$ cat src/rtl/brick_collision.sv
// brick_collision
//   Tracks a ROWS x COLS brick field and checks the ball against it each
//   time the ball position changes. Two points are tested, in order: the
//   point above the ball centre and then the point below it. At most one
//   brick is destroyed for each latched position.
//
// Ports
//   pclk          in   clock; all state changes on the rising edge
//   reset         in   synchronous, active-high reset
//   x_pos, y_pos  in   ball centre position in pixels
//   collision_det out  high while the FSM is in HOLD (a brick was just hit)
//   brick_map     out  live-brick bitmap, bit = row*COLS + col
//   bricks_left   out  number of set bits in brick_map
//   score         out  bricks destroyed since reset (saturating)
//   all_cleared   out  high while bricks_left == 0
module brick_collision #(
    parameter int BALL_R       = 10,
    parameter int GRID_TOP     = 64,
    parameter int BRICK_W_LOG2 = 7,
    parameter int BRICK_H_LOG2 = 5,
    parameter int ROWS         = 4,
    parameter int COLS         = 8
) (
    input  logic                   pclk,
    input  logic                   reset,
    input  logic [11:0]            x_pos,
    input  logic [11:0]            y_pos,
    output logic                   collision_det,
    output logic [ROWS*COLS-1:0]   brick_map,
    output logic [5:0]             bricks_left,
    output logic [15:0]            score,
    output logic                   all_cleared
);
    localparam int NB   = ROWS * COLS;
    localparam int IDXW = (NB > 1) ? $clog2(NB) : 1;

    // 13-bit point arithmetic so ly + BALL_R can never wrap.
    localparam logic [12:0] R13   = 13'(BALL_R);
    localparam logic [12:0] TOP13 = 13'(GRID_TOP);
    localparam logic [12:0] BOT13 = 13'(GRID_TOP + (ROWS << BRICK_H_LOG2));
    localparam logic [12:0] GW13  = 13'(COLS << BRICK_W_LOG2);

    typedef enum logic [1:0] {IDLE, CHK_TOP, CHK_BOT, HOLD} state_t;

    state_t            state;
    logic [11:0]       lx, ly;

    logic [12:0]       py, rel, row, col;
    logic              is_top, in_grid, hit, moved;
    logic [IDXW-1:0]   idx;

    always_comb begin
        is_top  = (state == CHK_TOP);
        moved   = (x_pos != lx) || (y_pos != ly);
        py      = is_top ? ({1'b0, ly} - R13) : ({1'b0, ly} + R13);
        // A top point above pixel row 0 is simply not tested.
        in_grid = (py >= TOP13) && (py < BOT13) && ({1'b0, lx} < GW13)
                  && !(is_top && ({1'b0, ly} < R13));
        rel     = py - TOP13;
        row     = rel >> BRICK_H_LOG2;
        col     = {1'b0, lx} >> BRICK_W_LOG2;
        idx     = IDXW'(IDXW'(row) * IDXW'(COLS) + IDXW'(col));
        hit     = ((state == CHK_TOP) || (state == CHK_BOT))
                  && in_grid && brick_map[idx];
    end

    always_ff @(posedge pclk) begin
        if (reset) begin
            state         <= IDLE;
            brick_map     <= '1;
            bricks_left   <= 6'(NB);
            score         <= '0;
            collision_det <= 1'b0;
            all_cleared   <= 1'b0;
            lx            <= '0;
            ly            <= '0;
        end else begin
            if (hit) begin
                brick_map[idx] <= 1'b0;
                if (score != 16'hFFFF)
                    score <= score + 16'd1;
                if (bricks_left != 6'd0) begin
                    bricks_left <= bricks_left - 6'd1;
                    all_cleared <= (bricks_left == 6'd1);
                end
            end
            case (state)
                IDLE, HOLD: begin
                    if (moved) begin
                        lx            <= x_pos;
                        ly            <= y_pos;
                        state         <= CHK_TOP;
                        collision_det <= 1'b0;
                    end
                end
                CHK_TOP: begin
                    if (hit) begin
                        state         <= HOLD;
                        collision_det <= 1'b1;
                    end else begin
                        state <= CHK_BOT;
                    end
                end
                CHK_BOT: begin
                    if (hit) begin
                        state         <= HOLD;
                        collision_det <= 1'b1;
                    end else begin
                        state <= IDLE;
                    end
                end
                default: state <= IDLE;
            endcase
        end
    end
endmodule

$ cat config.mk
export PLATFORM = ihp-sg13g2
export DESIGN_NAME = brick_collision
export DESIGN_NICKNAME = d
export VERILOG_FILES = /design/src/rtl/brick_collision.sv
export SDC_FILE = /design/constraint.sdc
export NUM_CORES = 1
export LEC_CHECK = 0
export BUFFER_PORTS_ARGS = -buffer_cell sg13g2_buf_2
export CAP_MARGIN = 40
export CORE_MARGIN = 22
export CORE_UTILIZATION = 45
export DETAILED_ROUTE_END_ITERATION = 12
export PLACE_DENSITY = 0.76
export SLEW_MARGIN = 15
export SYNTH_ARGS = -nofsm -noshare
export SYNTH_HDL_FRONTEND = slang
export SYNTH_SLANG_ARGS = --single-unit
$ cat constraint.sdc
create_clock -name pclk -period 2.8 [get_ports pclk]
set_input_delay 0.14 -clock pclk [delete_from_list [all_inputs] [get_ports pclk]]
set_output_delay 0.14 -clock pclk [all_outputs]
set_load 0.02 [all_outputs]
==> results.toml, run 1 <==
[outcome]
status = "finished with violations"
violations = "fanout limit"

[clock_network]
post_cts_resized = 0
cts_sinks = 82
htreeDepth = 4
cts.reportedPaths.clkPinSlew_ps = 40
cts-root-buf = "buf_4"
cts_tree = "built"
clk_latency_ps = 350
cts_max_path_buffers = 2
cts_made_buffers = 17

[critical_path]
worstSetupPathType = "reg -> reg"
path_buf_inv = 1
cp_cell_sequence = "o21ai_1 -> and3_1 -> nor2_2 -> or4_1 -> a221oi_1 -> nor3_2 -> buf_1 -> nor4_1 -> mux2_1"
worstPathRequired_ps = 3030
cp-start-kind = "register"
cp_top_family = "simple AND/OR/NAND/NOR gates"
endpoint_kind = "register"
cp_max_fo = 8
worstPathArrival_ps = 2360
worst_path_largest_cell_delay_ps = 270
slowest_stage = "a221oi_1"

[synthesis]
synth_comb_area_leader = "simple AND/OR/NAND/NOR gates"
synth_compound_gate_area_share_pct = 11.5
ys_ff_latch = 82
avgSynthCellArea_um2 = 16.6
synth_xor_xnor_area_share_pct = 4.54
netlist_instances = 519
yosysWarnings = 1
synth.distinct_cells = 36
yosys.area_share.simple_pct = 21.4
syn_area_um2 = 8630
muxShareOfSynthArea_pct = 7.11
yosysSeqAreaShare_pct = 46.6

[layout]
fillCellCount = 1038
drive_gt1_share_pct = 15.3
nets = 748
antenna_cells = 0
syn2layout_area_growth_pct = 23.1
final_core_util_pct = 56.5

[power_and_ir_drop]
p_leak_nw = 570
ir_drop_uv = 9310
power_density_nw_per_um2 = 284

[global_routing]
grt_pass1_vias = 4146
grt_max_degree = 17
grt_overflow = 0
antenna_found_initial = 0
grtUsageTotal_pct = 7.28
grt_first_pass_wirelength_mm = 27.6

[die]
coreArea_um2 = 18800
row_count = 36
dieWidth_um = 182
tap_cells = 0
die_y_um = 182
io_pins = 82
die_area_um2 = 33300
start_util_pct = 45.9

[sta]
tightest_slew_ps = 556
finalHoldViolCount = 0
finalSetupViolations = 0
fin_worst_skew_ps = 20.8
slew_headroom_pct = 77.8
worst_slack_ps = 669
slew_viol_final = 0
period_minus_slack_ps = 2130
grt_setup_unrepaired = "false"
fmax_mhz = 469
drv_fanout = 1
setup_tns_ps = 0
period_share_pct = 76.1

[placement]
portBuffers = 81
dp_hpwl_mm = 13.9
dp_slack_ps = 702
place_congestion = 0.529

[detailed_routing]
wl_mm = 17.7
drc = 0
wire_per_inst_um = 24.1
drt-initial-drc-count = 178
dr.pass1.iters = 4
antenna_left = 0
via_per_inst = 5.61
num_vias = 4119

[job]
maxCapViolations = 0

[worst_hold_path]
min_path_type = "in -> reg"
worst min-delay path, delay by kind of cell:
family,cells,cell delay (ps)
and+or+nand+nor,1,110
buffers and inverters,1,80
AOI/OAI and AO/OA,1,70
registers in the layout, summed over array words and instances, names as in the netlist:
name	flops
brick_map	32
score	16
lx	12
ly	12
bricks_left	6
state	2
all_cleared	1
collision_det	1
cell families (layout without fill, tap and decap cells):
kind of cell           Yosys count  in the layout
flip-flops                      82             82
buffers and inverters           93            227
XOR/XNOR                        27             27
multiplexers                    25             25
other                            1             82
AND/OR/NAND/NOR                193            193
AO/OA/AOI/OAI                   98             98
repair_timing:
item / CTS / global route
endpoints found under the hold margin: 24 / 0
setup endpoints to repair: 0 / 0
hold buffers: 24 / 0
setup buffers: 0 / 0
cells in the final DEF (no fill, tap or decap), types with 2 or more instances in the layout:
cell type	netlist	layout
or3_1	4	4
xor2_1	8	8
dlygate4sd3_1	0	24
a22oi_1	35	35
mux4_1	8	8
nor4_2	3	3
nand2b_1	29	29
nor2_1	34	34
buf_1	19	38
a21oi_1	40	40
nor2_2	2	2
nand2_1	37	37
nor2b_1	10	10
nor3_2	7	7
tiehi	1	82
inv_1	52	66
and3_1	2	2
buf_2	7	81
and4_1	3	3
nand4_1	12	12
a21o_1	2	2
nor3_1	7	7
a221oi_1	6	6
and2_1	7	7
nor4_1	9	9
o21ai_1	15	15
buf_8	7	16
nand3_1	11	11
or4_1	9	9
dfrbpq_1	82	82
xnor2_1	19	19
mux2_1	17	17
or2_1	5	5
cell usage after synthesis:
| cell | n | area, µm² |
|---|---|---|
| nor2b_1 | 10 | 90.7 |
| o21ai_1 | 15 | 136 |
| nor2_1 | 34 | 247 |
| buf_2 | 7 | 63.5 |
| nand2b_1 | 29 | 263 |
| a22oi_1 | 35 | 380 |
| a21o_1 | 2 | 25.4 |
| buf_8 | 7 | 165 |
| nand3_1 | 11 | 99.8 |
| a21oi_1 | 40 | 363 |
| nor3_2 | 7 | 114 |
| nand3b_1 | 1 | 12.7 |
| nor3_1 | 7 | 63.5 |
| and3_1 | 2 | 25.4 |
| or4_1 | 9 | 131 |
| nor4_1 | 9 | 98.0 |
| mux2_1 | 17 | 308 |
| nor2_2 | 2 | 21.8 |
| nand4_1 | 12 | 131 |
| xnor2_1 | 19 | 276 |
| and4_1 | 3 | 43.5 |
| a221oi_1 | 6 | 87.1 |
| buf_1 | 19 | 138 |
| dfrbpq_1 | 82 | 4020 |
| buf_4 | 7 | 102 |
| nand2_1 | 37 | 269 |
| or3_2 | 1 | 14.5 |
| nor4_2 | 3 | 65.3 |
| xor2_1 | 8 | 116 |
| and2_1 | 7 | 63.5 |
| inv_2 | 1 | 7.26 |
| mux4_1 | 8 | 305 |
| or2_1 | 5 | 45.4 |
| inv_1 | 52 | 283 |
| tiehi | 1 | 7.26 |
| or3_1 | 4 | 50.8 |
area by class of cell:
class | instances | area [µm²] | share of cell area [%]
Clock buffer | 17 | 392 | 3.69
Clock inverter | 14 | 76.2 | 0.718
Inverter | 53 | 290 | 2.73
Multi-Input combinational cell | 343 | 3850 | 36.2
Sequential cell | 82 | 4020 | 37.8
Tie cell | 82 | 595 | 5.60
Timing Repair Buffer | 143 | 1400 | 13.2
layer usage:
layer	share of wire [%]	track usage, %	wire length (µm)
Metal3	42	11.0	7450
Metal5	0.074	0	13
Metal2	56	19.1	9870
Metal4	1.8	0	325
path summary, 6_finish.rpt:
kind	startpoint	endpoint	slack, ps	cells after the start
setup / recovery	ly[2]	score[5]	670	9
hold / removal	reset	brick_map[1]	120	3
setup reg to reg	ly[2]	score[5]	670	9
hold reg to reg	all_cleared	all_cleared	310	2
where the power goes:
group | switching (W) | internal, W | total (W)
Clock | 0.000324 | 0.000446 | 0.000771
Combinational | 0.000329 | 0.000261 | 0.000590
Sequential | 0.0000499 | 0.00161 | 0.00166
Total | 0.000702 | 0.00231 | 0.00302
through the flow:
step                hold WS [ps]  std cells  instance area (µm²)  total power [W]
floorplan                    246        600                 9220          0.00220
global placement             300        679                 9760          0.00221
detailed placement           307        679                 9760          0.00223
CTS                          117        734                10600          0.00303
global route                96.8        734                10600          0.00315
finish                       122        734                10600          0.00302
Note: power is estimated with default switching activity, not from simulation.
==> run 2: changes to the inputs <==
clock period = 2.11 ns   (was 2.8 ns; I/O delays follow)
==> results.toml, run 2 (synthesis results as in run 1) <==
[die]
io_pins = 82
coreArea_um2 = 18800
die_y_um = 182
tap_cells = 0
row_count = 36
dieWidth_um = 182
start_util_pct = 45.9
die_area_um2 = 33300

[detailed_routing]
metal4_length_um = 503
drc = 0
dr.pass1.iters = 4
route.metal3.wl_mm = 7.52
wl_mm = 17.5
antenna_left = 0
wire_per_inst_um = 23.5
wl_metal2_mm = 9.41
drt-initial-drc-count = 202
via_per_inst = 5.60
num_vias = 4170

[sta]
slew_headroom_pct = 83.4
worst_slack_ps = 103
period_minus_slack_ps = 2010
fmax_mhz = 498
drv_fanout = 1
slew_viol_final = 0
finalSetupViolations = 0
finalHoldViolCount = 0
fin_worst_skew_ps = 7.55
tightest_slew_ps = 416
period_share_pct = 95.1

[worst_hold_path]
min_path_type = "in -> reg"

[critical_path]
worstSetupPathType = "reg -> reg"
cp_max_fo = 7
worstPathRequired_ps = 2330
timing.critical_path.mode_cell = "buf_1"
slowest_stage = "dfrbpq_1"
cp-start-kind = "register"
cp_cell_sequence = "nand2b_1 -> and3_2 -> buf_1 -> o21ai_1 -> buf_1 -> nand3_1 -> and4_1 -> nor3_2 -> buf_1 -> buf_1 -> nor4_2 -> mux2_1"
worst_path_largest_cell_delay_ps = 250
worstPathArrival_ps = 2220
endpoint_kind = "register"

[layout]
reg_top3 = "brick_map (32), score (16)"
fillCellCount = 1031
multi_input_area_um2 = 3850
antenna_cells = 0
largest_register = "brick_map"
seqCellArea_um2 = 4020
largest_reg_flops = 32
final_cell_mix = "buf_2, dfrbpq_1, tiehi, inv_1, buf_1"
final_core_util_pct = 56.9
nets = 758
drive_gt1_share_pct = 15.7
layout_commonest_cell = "buf_2"
stdcell_area_um2 = 10700
syn2layout_area_growth_pct = 24.0

[power_and_ir_drop]
ir_drop_uv = 14400
finalPower_w = 0.00403
p_leak_nw = 562
power_density_nw_per_um2 = 376

[clock_network]
cts-root-buf = "buf_4"
cts.reportedPaths.clkPinSlew_ps = 40
cts_made_buffers = 17
htreeDepth = 4
cts_sinks = 82
cts_max_path_buffers = 2
clk_latency_ps = 340
cts_tree = "built"

[placement]
dp_hpwl_mm = 13.7
place_area_um2 = 9810
portBuffers = 81
place_congestion = 0.534
dp_slack_ps = 100

[job]
maxCapViolations = 0

[global_routing]
grtUsageTotal_pct = 7.26
antenna_found_initial = 0
grt_overflow = 0
grt_pass1_vias = 4260
grt_max_degree = 17
grt_first_pass_wirelength_mm = 27.7

[outcome]
status = "finished with violations"
violations = "fanout limit"
## run 2: changes by cell type in the layout (fill, tap and decap cells not counted), sizes merged
cell,previous run,this run
buf,136,146
## run 2: through the flow
step | hold slack (ps) | setup TNS (ps) | cells
floorplan | 211 | 0 | 600
CTS | 159 | 0 | 740
global placement | 286 | 0 | 685
global route | 173 | -21.1 | 744
detailed placement | 294 | 0 | 685
finish | 179 | 0 | 744
## run 2: layer usage
layer   share of wire [%]  track usage [%]
Metal3                 43             11.4
Metal2                 54             18.5
Metal5               0.14                0
Metal4                2.9                0
## run 2: final cells by class
cell class	count	area share [%]
inverters	53	2.71
repair buffers	153	13.8
tie cells	82	5.56
clock inverters	14	0.712
flip-flops and latches	82	37.6
clock buffers	17	3.66
multi-input cells	343	36.0
## run 2: critical path: cells and delay by family, from the launching register on
kind,cells,cell delay [ps]
and+or+nand+nor,6,790
buffers and inverters,4,530
muxes,1,200
DFF,1,250
AOI/OAI and AO/OA,1,130
## run 2: final timing paths
kind                                     from             to  slack, ps  cells after the start
worst min-delay path                    reset  brick_map[11]        180                      5
worst max register to register       state[1]      score[10]        100                     12
worst min register to register  collision_det  collision_det        310                      2
worst max-delay path                 state[1]      score[10]        100                     12
## run 2: timing repair
item | 4_1_cts | 5_1_grt
hold endpoints to repair | 24 | 0
resized for setup | 0 | 2
setup buffers | 0 | 4
hold buffers | 24 | 0
setup endpoints to repair | 0 | 6
## run 2: report_power, final
group	switching, W	internal, W
combinational	0.000435	0.000366
sequential	0.0000742	0.00213
clock	0.000427	0.000592
total	0.000936	0.00309
